### config.mk
export PLATFORM = asap7
export DESIGN_NAME = hazard_ctrl
export DESIGN_NICKNAME = d
export VERILOG_FILES = /design/src/rtl/hazard_pkg.sv /design/src/rtl/hazard_lu_detect.sv /design/src/rtl/hazard_ctrl.sv
export SDC_FILE = /design/constraint.sdc
export NUM_CORES = 1
export LEC_CHECK = 0
export ABC_AREA = 1
export ABC_CLOCK_PERIOD_IN_PS = 200
export BUFFER_PORTS_ARGS = -buffer_cell BUFx2_ASAP7_75t_R
export CORE_MARGIN = 2.5
export CORE_UTILIZATION = 45
export CORNER = BC
export DETAILED_ROUTE_END_ITERATION = 16
export PLACE_DENSITY_LB_ADDON = 0.05
export SLEW_MARGIN = 20
export SYNTH_ARGS = -nofsm -noshare
export SYNTH_HDL_FRONTEND = slang
export SYNTH_SLANG_ARGS = --single-unit
### constraint.sdc
# times in ps, capacitances in fF
create_clock -name clk -period 200 [get_ports clk]
set_clock_uncertainty 5 [all_clocks]
set_input_delay 30 -clock clk [delete_from_list [all_inputs] [get_ports clk]]
set_output_delay 30 -clock clk [all_outputs]
set_load 1 [all_outputs]
### src/rtl/hazard_pkg.sv
// hazard_pkg: shared definitions for the pipeline hazard controller.
//   STATE_W   - width of the debug state output
//   XZR_IDX   - register index of the zero register (never a real dependency)
//   TIMER_W   - width of the memory-wait watchdog timer (covers 2..255)
//   hz_state_e - controller states RUN / BR_WAIT / MEM_WAIT
package hazard_pkg;

  localparam int unsigned STATE_W = 2;
  localparam int unsigned TIMER_W = 8;
  localparam logic [4:0]  XZR_IDX = 5'd31;

  typedef enum logic [STATE_W-1:0] {
    RUN      = 2'd0,
    BR_WAIT  = 2'd1,
    MEM_WAIT = 2'd2
  } hz_state_e;

endpackage

### src/rtl/hazard_lu_detect.sv
// hazard_lu_detect: combinational load-use hazard comparator.
// Flags when the instruction in EX is a load whose destination is read by
// the instruction in ID. Writes to the zero register never create a hazard.
//   ex_loadop_i   - EX instruction is a load
//   ex_rd_i       - EX destination register
//   id_rn_i/rm_i  - ID source registers
//   id_uses_rn_i/rm_i - ID instruction actually reads that source
//   lu_o          - load-use hazard present
module hazard_lu_detect
  import hazard_pkg::*;
(
  input  logic       ex_loadop_i,
  input  logic [4:0] ex_rd_i,
  input  logic [4:0] id_rn_i,
  input  logic [4:0] id_rm_i,
  input  logic       id_uses_rn_i,
  input  logic       id_uses_rm_i,
  output logic       lu_o
);

  logic rn_hit;
  logic rm_hit;

  always_comb begin
    rn_hit = id_uses_rn_i & (id_rn_i == ex_rd_i);
    rm_hit = id_uses_rm_i & (id_rm_i == ex_rd_i);
    lu_o   = ex_loadop_i & (ex_rd_i != XZR_IDX) & (rn_hit | rm_hit);
  end

endmodule

### src/rtl/hazard_ctrl.sv
// hazard_ctrl: pipeline sequencing controller for the 5-stage CPU.
// Owns PC / IF-ID enables, IF-ID flush, ID-EX bubble and the back-end hold.
// Resolves load-use stalls, taken-branch redirects (PC-relative and BR) and
// multi-cycle data-memory accesses with a timeout watchdog.
//
// Ports:
//   clk, reset (sync, active-low)
//   id_rn, id_rm, id_uses_rn, id_uses_rm, ex_loadop, ex_rd - hazard sources
//   id_brtaken, id_br_op   - branch events in ID
//   mem_req, mem_ack       - data-memory handshake for the MEM stage
//   pc_we, ifid_we, ifid_flush, idex_bubble, pipe_hold, pc_sel_reg - controls
//   mem_err                - sticky memory-timeout flag
//   state                  - current FSM state (debug)
//   stall_cnt, flush_cnt   - performance counters (only with HAZARD_PERF_EN)
//
// Build option: define HAZARD_PERF_EN to add the performance counters.
module hazard_ctrl
  import hazard_pkg::*;
#(
  parameter int unsigned MEM_TIMEOUT = 16
) (
  input  logic               clk,
  input  logic               reset,
  input  logic [4:0]         id_rn,
  input  logic [4:0]         id_rm,
  input  logic               id_uses_rn,
  input  logic               id_uses_rm,
  input  logic               ex_loadop,
  input  logic [4:0]         ex_rd,
  input  logic               id_brtaken,
  input  logic               id_br_op,
  input  logic               mem_req,
  input  logic               mem_ack,
  output logic               pc_we,
  output logic               ifid_we,
  output logic               ifid_flush,
  output logic               idex_bubble,
  output logic               pipe_hold,
  output logic               pc_sel_reg,
  output logic               mem_err,
  output logic [STATE_W-1:0] state
`ifdef HAZARD_PERF_EN
  ,
  output logic [31:0]        stall_cnt,
  output logic [31:0]        flush_cnt
`endif
);

  localparam logic [TIMER_W-1:0] TIMEOUT_V = TIMER_W'(MEM_TIMEOUT);
  localparam logic [TIMER_W-1:0] TIMER_ONE = TIMER_W'(1);

  hz_state_e          state_q, state_d;
  logic [TIMER_W-1:0] timer_q, timer_d;
  logic               mem_err_q, mem_err_d;

  logic lu;
  logic mem_stall;
  logic run_ev;

  logic pc_we_c, ifid_we_c, flush_c, bubble_c, hold_c, sel_c;

  hazard_lu_detect u_lu (
    .ex_loadop_i  (ex_loadop),
    .ex_rd_i      (ex_rd),
    .id_rn_i      (id_rn),
    .id_rm_i      (id_rm),
    .id_uses_rn_i (id_uses_rn),
    .id_uses_rm_i (id_uses_rm),
    .lu_o         (lu)
  );

  assign mem_stall = mem_req & ~mem_ack;

  // The cycle that ends a memory wait (ack or timeout) behaves as a plain RUN
  // cycle, so the held ID instruction's lu/branch is evaluated exactly then.
  always_comb begin
    state_d   = state_q;
    timer_d   = timer_q;
    mem_err_d = mem_err_q;
    pc_we_c   = 1'b1;
    ifid_we_c = 1'b1;
    flush_c   = 1'b0;
    bubble_c  = 1'b0;
    hold_c    = 1'b0;
    sel_c     = 1'b0;
    run_ev    = 1'b0;

    unique case (state_q)
      RUN: begin
        if (mem_stall) begin
          pc_we_c   = 1'b0;
          ifid_we_c = 1'b0;
          hold_c    = 1'b1;
          state_d   = MEM_WAIT;
          timer_d   = TIMER_ONE;
        end else begin
          run_ev = 1'b1;
        end
      end
      MEM_WAIT: begin
        if (mem_ack) begin
          state_d = RUN;
          timer_d = '0;
          run_ev  = 1'b1;
        end else if (timer_q == TIMEOUT_V) begin
          mem_err_d = 1'b1;
          state_d   = RUN;
          timer_d   = '0;
          run_ev    = 1'b1;
        end else begin
          pc_we_c   = 1'b0;
          ifid_we_c = 1'b0;
          hold_c    = 1'b1;
          timer_d   = timer_q + TIMER_ONE;
        end
      end
      BR_WAIT: begin
        flush_c = 1'b1;
        sel_c   = 1'b1;
        if (mem_stall) begin
          pc_we_c = 1'b0;
          hold_c  = 1'b1;
        end else begin
          state_d = RUN;
        end
      end
      default: state_d = RUN;
    endcase

    if (run_ev) begin
      if (lu) begin
        pc_we_c   = 1'b0;
        ifid_we_c = 1'b0;
        bubble_c  = 1'b1;
      end else if (id_br_op) begin
        flush_c = 1'b1;
        pc_we_c = 1'b0;
        state_d = BR_WAIT;
      end else if (id_brtaken) begin
        flush_c = 1'b1;
      end
    end
  end

  always_ff @(posedge clk) begin
    if (!reset) begin
      state_q   <= RUN;
      timer_q   <= '0;
      mem_err_q <= 1'b0;
    end else begin
      state_q   <= state_d;
      timer_q   <= timer_d;
      mem_err_q <= mem_err_d;
    end
  end

  // Reset forces a safe pipeline: nothing advances, NOPs enter IF/ID and ID/EX.
  assign pc_we       = reset & pc_we_c;
  assign ifid_we     = reset & ifid_we_c;
  assign ifid_flush  = ~reset | flush_c;
  assign idex_bubble = ~reset | bubble_c;
  assign pipe_hold   = reset & hold_c;
  assign pc_sel_reg  = reset & sel_c;
  assign mem_err     = mem_err_q;
  assign state       = state_q;

`ifdef HAZARD_PERF_EN
  logic [31:0] stall_cnt_q;
  logic [31:0] flush_cnt_q;

  always_ff @(posedge clk) begin
    if (!reset) begin
      stall_cnt_q <= '0;
      flush_cnt_q <= '0;
    end else begin
      if (!pc_we)     stall_cnt_q <= stall_cnt_q + 32'd1;
      if (ifid_flush) flush_cnt_q <= flush_cnt_q + 32'd1;
    end
  end

  assign stall_cnt = stall_cnt_q;
  assign flush_cnt = flush_cnt_q;
`endif

endmodule

==> results.json, run 1 <==
{
  "io-pin-count": 33,
  "grt_max_degree": 9,
  "critPathKind": "flop to output port",
  "path_delay_family": "flip-flops",
  "dr.pass1.iters": 2,
  "synth_cell_types": 25,
  "syn_area_um2": 13.7,
  "whs_path_depth": 3,
  "crit_top_cell": "AOI21x1",
  "dr_wl_m4_um": 34,
  "die_area_um2": 111,
  "tns_ps": -45.9,
  "power.total_mw": 0.242,
  "p_per_area_nw_per_um2": 12600,
  "crit_buf_inv": 3,
  "fin_area_um2": 19.1,
  "cts_tree": "built",
  "status": "finished, violations left",
  "arrival_ps": 179,
  "placed_cell_area_um2": 17.6,
  "synth_nets": 140,
  "violations": "negative setup slack",
  "maxSlewViolCount": 0,
  "clkLatencyLatePin_ps": 30,
  "finalWirelength_um": 307,
  "dpl.hpwl_um": 266,
  "drc": 0,
  "yosys_register_bits": 11,
  "slowest_delay_ps": 40,
  "timing.final.hold_violations": 0,
  "r2r_cells": 7,
  "leakage_nw": 13.2,
  "slowest_stage": "DFFHQNx1",
  "hold_path.class": "input pin to flop",
  "ys_warn_count": 1,
  "cts.sinks": 11,
  "start_kind": "flop",
  "drive_gt1_share_pct": 55.0,
  "finalSetupViolCount": 4,
  "die_h_um": 10.5,
  "whs_endpoint": "state[0]",
  "cp_cell_sequence": "INVx1, NOR2x1, NAND2x1, OAI21x1, AOI21x1, INVx2, NAND2x2, AOI21x1, BUFx3",
  "hold_buffers": 0,
  "dieWidth_um": 10.5,
  "area_delta_synth_final_pct": 39.3,
  "timing.final.crit_share_pct": 107,
  "end_kind": "output port",
  "viasPerCell": 5.43,
  "pre_cts_slack_ps": 3.23,
  "fin_ws_ps": -13.8,
  "min_from": "id_br_op",
  "path_depth": 9,
  "rr_startpoint": "state[1]",
  "grt_pass1_wl_um": 498,
  "grt_pass1_vias": 1092,
  "cts_inserted_buffers": 3,
  "gp_congestion": 0.491,
  "routed-wl-m3_um": 139,
  "ys_seq_area_share_pct": 23.4,
  "fin_util_pct": 68.4,
  "grt_overflow": 0,
  "rsz0062_at_grt": "yes",
  "clkSlewWorstSetupHoldPaths_ps": 16,
  "ant_nets": 0,
  "vdd_drop_max_v": 0.00771,
  "gr-usage-all-layers_pct": 3.48,
  "maxCapViolCount": 0,
  "h-tree-depth": 1,
  "wl_m2_um": 99,
  "diodes": 0,
  "rows": 19,
  "max_slew.worst_pin.slew_ps": 45.0,
  "fmax_ghz": 4.68,
  "wire_per_inst_um": 1.48,
  "start_util_pct": 49.1,
  "core_um2": 28.0,
  "drt_iter0_drc": 2,
  "port-buffer-count": 32,
  "fin_nets": 194,
  "vias": 1124,
  "slew_headroom_pct": 85.9,
  "syn_area_per_cell_um2": 0.118,
  "root_buffer": "BUFx2",
  "clock_path_buffers": 2,
  "worstPathRequired_ps": 165,
  "r2r-end": "timer_q[4]",
  "period_needed_ps": 214,
  "synth_cells": 116,
  "path_max_fanout": 3,
  "r2r_slack_ps": 29
}
==> cell usage after synthesis <==
cell | n | area [µm²]
AND2x2 | 7 | 0.612
AND3x1 | 5 | 0.437
AND3x2 | 3 | 0.306
AND4x1 | 1 | 0.102
AO21x1 | 5 | 0.437
AO21x2 | 2 | 0.204
AOI21x1 | 7 | 0.816
BUFx2 | 1 | 0.0729
DFFHQNx1 | 11 | 3.21
INVx1 | 13 | 0.569
INVx2 | 1 | 0.0583
INVx3 | 2 | 0.146
INVx4 | 2 | 0.175
NAND2x1 | 16 | 1.40
NAND2x2 | 2 | 0.292
NAND3x1 | 1 | 0.160
NOR2x1 | 7 | 0.612
NOR2x2 | 3 | 0.437
NOR3x1 | 3 | 0.481
OA21x2 | 2 | 0.204
OAI21x1 | 7 | 0.816
OR4x1 | 3 | 0.306
OR4x2 | 1 | 0.117
XNOR2x2 | 10 | 1.60
XOR2x2 | 1 | 0.160
==> layout by cell type (no fill, tap or decap) <==
cell type   n
OR4x2       1
INVx2       2
OR4x1       3
NOR3x1      3
XNOR2x2    10
NAND2x1    15
INVx1      12
NOR2x1      7
NOR2x2      3
AO21x1      5
AND3x2      3
BUFx2      31
AO21x2      2
AND4x1      1
DFFHQNx1   10
XOR2x2      1
AOI21x1     7
NAND2x2     3
NAND3x1     1
INVx4       2
OAI21x1     7
OA21x2      2
AND2x2      7
BUFx3      23
AND3x1      5
INVx3       2
DFFHQNx2    1
==> layer usage <==
layer / GRT usage, % / part of all wire, %
M4: 2.36 / 11
M7: 0 / 0
M6: 0 / 0
M3: 6.45 / 45
M5: 2.24 / 11
M2: 6.14 / 32
==> sequential cells by signal, summed over array words and instances (netlist names) <==
signal and cells:
mem_err 1, state 2, timer_q 8
==> report_power, final <==
part	leakage (nW)	internal, mW	switching (mW)
clock	0.174	0.0265	0.0287
combinational	11.2	0.0500	0.0468
sequential	1.85	0.0872	0.00252
==> logic make-up (layout without fill, tap and decap cells) <==
group	count (synthesis)	in the layout	share of synthesized area [%]
XOR/XNOR	11	11	12.8
buffers and inverters	19	72	7.43
AND/OR/NAND/NOR	52	52	38.3
flip-flops	11	11	23.4
AO/OA/AOI/OAI	23	23	18.0
==> tightest hold or removal path, stage by stage <==
cell     delay, ps
BUFx2           13
NAND2x1         11
OAI21x1          7
==> layout make-up <==
cell class	instances	area (µm²)
sequential	11	3.22
tap	38	1.11
clock buffer	4	0.292
inverter	18	0.962
timing repair buffer	50	3.98
multi-input combinational	86	9.56
fill	158	8.85
==> through the flow <==
stage	hold WS, ps	instances
floorplan	29.2	116
global placement	31.1	191
detailed placement	31.5	191
CTS	13.1	204
global route	12.6	207
finish	13.4	207
==> timing repair <==
item,CTS,global route
setup buffers,9,3
pin swaps,6,4
endpoints found under the hold margin,0,0
resized for setup,7,1
setup endpoints to repair,5,5
==> how the worst max path moves through the flow <==
stage | slack (ps) | endpoint | from
floorplan | 20 | ifid_flush | timer_q[0]
finish | -14 | ifid_we | timer_q[3]
CTS | -16 | ifid_we | timer_q[3]
detailed placement | 3 | ifid_we | timer_q[1]
global route | -23 | ifid_we | timer_q[3]
global placement | 6 | ifid_we | timer_q[1]
No activity file was read; power rests on OpenSTA's default activity.
==> run 2, diff against run 1 <==
--- a/config.mk
+++ b/config.mk
@@ -17,3 +17,4 @@
 export SYNTH_ARGS = -nofsm -noshare
 export SYNTH_HDL_FRONTEND = slang
 export SYNTH_SLANG_ARGS = --single-unit
+export TNS_END_PERCENT = 20
==> run 2 against run 1 <==
Net effect:
- the flow still finishes with violations (negative setup slack)
- via count fell by 1.9%
- register-to-register slack improved by 6 ps
- first-iteration DRC count increased to 4.5 times the previous value
- largest power group unchanged
- clock power is essentially flat
- worst setup slack better by 0.10 ps
==> results.json, run 2 (synthesis gave the netlist of run 1 again) <==
{
  "dpl.hpwl_um": 266,
  "clkSlewWorstSetupHoldPaths_ps": 16,
  "regMostFlops": "timer_q",
  "grt_max_degree": 9,
  "maxSlewViolCount": 0,
  "grt_pass1_vias": 1063,
  "final_cell_mix": "BUFx2 (33), BUFx3 (16), NAND2x1 (15)",
  "io-pin-count": 33,
  "fin_nets": 189,
  "core_um2": 28.0,
  "ant_nets": 0,
  "maxCapViolCount": 0,
  "r2r_cells": 6,
  "fin_ws_ps": -13.7,
  "wl_m2_um": 97,
  "grt_overflow": 0,
  "rsz0062_at_grt": "yes",
  "tns_ps": -55.1,
  "fmax_ghz": 4.68,
  "finalWirelength_um": 299,
  "worstPathRequired_ps": 165,
  "arrival_ps": 179,
  "drt_iter0_drc": 9,
  "status": "finished, violations left",
  "viasPerCell": 5.46,
  "drc": 0,
  "gp_congestion": 0.491,
  "layout_commonest_cell": "BUFx2",
  "root_buffer": "BUFx2",
  "slew_headroom_pct": 86.1,
  "gr-usage-all-layers_pct": 3.42,
  "timing.final.crit_share_pct": 107,
  "fillers": 164,
  "cts_inserted_buffers": 3,
  "clkLatencyLatePin_ps": 30,
  "diodes": 0,
  "area_delta_synth_final_pct": 35.9,
  "finalSetupViolCount": 5,
  "period_needed_ps": 214,
  "register_area_um2": 3.22,
  "dr.pass1.iters": 2,
  "die_area_um2": 111,
  "pre_cts_slack_ps": 3.23,
  "cts_tree": "built",
  "start_util_pct": 49.1,
  "dieWidth_um": 10.5,
  "max_slew.worst_pin.slew_ps": 44.6,
  "critPathKind": "flop to output port",
  "port-buffer-count": 32,
  "leakage_nw": 12.6,
  "min_from": "id_br_op",
  "fin_util_pct": 66.7,
  "start_kind": "flop",
  "hold_path.class": "input pin to flop",
  "vdd_drop_max_v": 0.00768,
  "grt_pass1_wl_um": 491,
  "wire_per_inst_um": 1.48,
  "multiInputGateArea_um2": 9.56,
  "end_kind": "output port",
  "hold_buffers": 0,
  "critPathLaunch": "timer_q[3]",
  "cts.sinks": 11,
  "drive_gt1_share_pct": 53.7,
  "violations": "negative setup slack",
  "largest_reg_flops": 8,
  "timing.final.hold_violations": 0,
  "path_max_fanout": 3,
  "clock_path_buffers": 2,
  "vias": 1103,
  "die_h_um": 10.5,
  "rows": 19,
  "dr_wl_m4_um": 34,
  "topRoutingLayerUsed": "M5",
  "whs_path_depth": 3,
  "rr_startpoint": "state[1]",
  "h-tree-depth": 1,
  "hold_slack_ps": 13.1,
  "routed-wl-m3_um": 133,
  "p_per_area_nw_per_um2": 12700
}
run 2: cell count changes in the layout (fill, tap and decap cells not counted), sizes merged:
cell	change
BUF	-5
run 2: power breakdown:
| part | internal [mW] | switching [mW] | leakage (nW) |
|---|---|---|---|
| registers | 0.0872 | 0.00262 | 1.85 |
| clock network | 0.0265 | 0.0287 | 0.174 |
| logic | 0.0465 | 0.0457 | 10.6 |
| total | 0.160 | 0.0770 | 12.6 |
run 2: metal layers:
metal  global-route usage, %  vias up
M1                         -      469
M2                      6.14      554
M3                      6.18       56
M4                      2.40       24
M5                      2.24        0
M6                         0        0
M7                         0        -
run 2: through the flow:
stage / total power [mW] / cells / area, µm²
after floorplan: 0.154 / 116 / 13.7
after global placement: 0.180 / 191 / 17.6
after detailed placement: 0.180 / 191 / 17.6
after CTS: 0.238 / 201 / 18.6
after global routing: 0.245 / 202 / 18.7
final: 0.237 / 202 / 18.7
run 2: timing repair:
action                                  4_1_cts  5_1_grt
resized for setup                             6        0
endpoints found under the setup margin        5        5
pin swaps                                     4        3
setup buffers                                 6        1
cloned                                        0        0
run 2: path summary, 6_finish.rpt:
check                           slack, ps         end
worst max-delay path                  -14     ifid_we
worst min-delay path                   13    state[0]
worst max register to register         35  timer_q[4]
worst min register to register         31     mem_err
run 2: critical path: stages, from the launching register on:
cell	delay, ps
DFFHQNx1	40
INVx1	13
NOR2x1	10
NAND2x1	15
OAI21x1	12
AOI21x1	15
INVx2	10
NAND2x2	10
AOI21x1	8
BUFx3	15
run 2: cell type report:
class                   count  share of cell area (%)
multi-input cells          86                    51.2
flip-flops and latches     11                    17.3
clock buffers               4                    1.56
repair buffers             45                    18.8
well taps                  38                    5.94
inverters                  18                    5.16
==> run 3, diff against run 2 <==
--- a/config.mk
+++ b/config.mk
@@ -13,6 +13,7 @@
 export CORNER = BC
 export DETAILED_ROUTE_END_ITERATION = 16
 export PLACE_DENSITY_LB_ADDON = 0.05
+export RECOVER_POWER = 100
 export SLEW_MARGIN = 20
 export SYNTH_ARGS = -nofsm -noshare
 export SYNTH_HDL_FRONTEND = slang
==> run 3 against run 2 <==
Net effect:
- the flow still finishes with violations (negative setup slack)
- routed wire length unchanged
- worst setup slack improved by 0.17 ps
- highest routed layer unchanged
- non-clock buffer count did not move
- combinational power is 1% lower
- first-iteration DRC count did not move
- worst hold slack hardly changed
==> results.json, run 3 (synthesis gave the netlist of run 1 again) <==
{
  "die_area_um2": 111,
  "start_kind": "flop",
  "cts_tree": "built",
  "worstPathRequired_ps": 165,
  "wire_per_inst_um": 1.48,
  "drive_gt1_share_pct": 51.8,
  "leakage_nw": 12.4,
  "register_area_um2": 3.22,
  "multiInputGateArea_um2": 9.51,
  "fillers": 169,
  "grt_pass1_vias": 1063,
  "clkSlewWorstSetupHoldPaths_ps": 15,
  "dieWidth_um": 10.5,
  "gr-usage-all-layers_pct": 3.42,
  "drc": 0,
  "root_buffer": "BUFx2",
  "rows": 19,
  "port-buffer-count": 32,
  "critPathKind": "flop to output port",
  "cts.sinks": 11,
  "dr.pass1.iters": 2,
  "period_needed_ps": 214,
  "largest_reg_flops": 8,
  "finalWirelength_um": 299,
  "grt_overflow": 0,
  "maxSlewViolCount": 0,
  "timing.final.crit_share_pct": 107,
  "viasPerCell": 5.50,
  "p_per_area_nw_per_um2": 12700,
  "wl_m2_um": 97,
  "start_util_pct": 49.1,
  "vias": 1111,
  "cts_inserted_buffers": 3,
  "vdd_drop_max_v": 0.00759,
  "max_slew.worst_pin.slew_ps": 44.6,
  "final_cell_mix": "BUFx2 (35), NAND2x1 (16), INVx1 (14), BUFx3 (14)",
  "layout_commonest_cell": "BUFx2",
  "fin_nets": 189,
  "finalSetupViolCount": 5,
  "hold_buffers": 0,
  "grt_max_degree": 9,
  "power.total_mw": 0.236,
  "die_h_um": 10.5,
  "routed-wl-m3_um": 133,
  "violations": "negative setup slack",
  "rsz0062_at_grt": "yes",
  "clkLatencyLatePin_ps": 30,
  "grt_pass1_wl_um": 491,
  "path_max_fanout": 3,
  "area_delta_synth_final_pct": 34.9,
  "timing.final.hold_violations": 0,
  "hold_path.class": "input pin to flop",
  "arrival_ps": 179,
  "regMostFlops": "timer_q",
  "diodes": 0,
  "status": "finished, violations left",
  "dr_wl_m4_um": 35,
  "core_um2": 28.0,
  "h-tree-depth": 1,
  "tns_ps": -54.1,
  "slew_headroom_pct": 86.1,
  "ant_nets": 0,
  "maxCapViolCount": 0,
  "end_kind": "output port",
  "gp_congestion": 0.491,
  "fin_ws_ps": -13.6,
  "io-pin-count": 33,
  "drt_iter0_drc": 9,
  "clock_path_buffers": 2,
  "dpl.hpwl_um": 266,
  "fmax_ghz": 4.68
}
## run 3: changes by cell type in the layout (fill, tap and decap cells not counted)
cell and delta:
NAND2x1 +1, BUFx3 -2, INVx3 -1, INVx2 -1, INVx1 +2, BUFx2 +2
NAND2x2 -1
## run 3: path summary, 6_finish.rpt
path,from,to,slack (ps),depth (start not counted)
max,timer_q[3],ifid_we,-14,9
min,id_br_op,state[0],13,3
max reg2reg,timer_q[0],timer_q[7],27,9
min reg2reg,mem_err,mem_err,31,1
## run 3: per-stage QoR
step           hold slack [ps]  setup WS (ps)  cells  util [%]  instance area (µm²)
6_report                  13.1          -13.6    202      66.2                 18.5
5_1_grt                   12.6          -23.2    202      66.2                 18.5
4_1_cts                   13.1          -16.0    201      66.4                 18.6
3_5_place_dp              31.5           3.23    191      63.0                 17.6
3_3_place_gp              31.1           6.04    191      63.0                 17.6
2_1_floorplan             29.2           19.6    116         -                 13.7
## run 3: repair_timing
item | in CTS | in global routing
setup buffers | 6 | 1
endpoints found under the setup margin | 5 | 5
resized for setup | 6 | 0
pin swaps | 4 | 3
## run 3: cell type report
type | instances | share of cell area [%]
Clock buffer | 4 | 1.57
Inverter | 18 | 4.96
Multi-Input combinational cell | 86 | 51.3
Sequential cell | 11 | 17.4
Tap cell | 38 | 5.98
Timing Repair Buffer | 45 | 18.8
## run 3: report_power, final
part / internal [mW] / switching, mW / total [mW]
logic: 0.0458 / 0.0453 / 0.0911
registers: 0.0872 / 0.00244 / 0.0896
clock network: 0.0265 / 0.0285 / 0.0550
## run 3: per-layer routing
metal  vias to the layer above  part of all wire (%)  GRT usage (%)
M1                         469                     -              -
M2                         560                    32           6.14
M3                          58                    44           6.18
M4                          24                    12           2.40
M5                           0                    11           2.24
M6                           0                     0              0
M7                           -                     0              0
## run 3: critical path: stages (launching register included)
cell and delay (ps):
DFFHQNx1 40, INVx1 13, NOR2x1 10, NAND2x1 15, OAI21x1 12, AOI21x1 15, INVx2 10, NAND2x2 10
AOI21x1 8, BUFx3 15
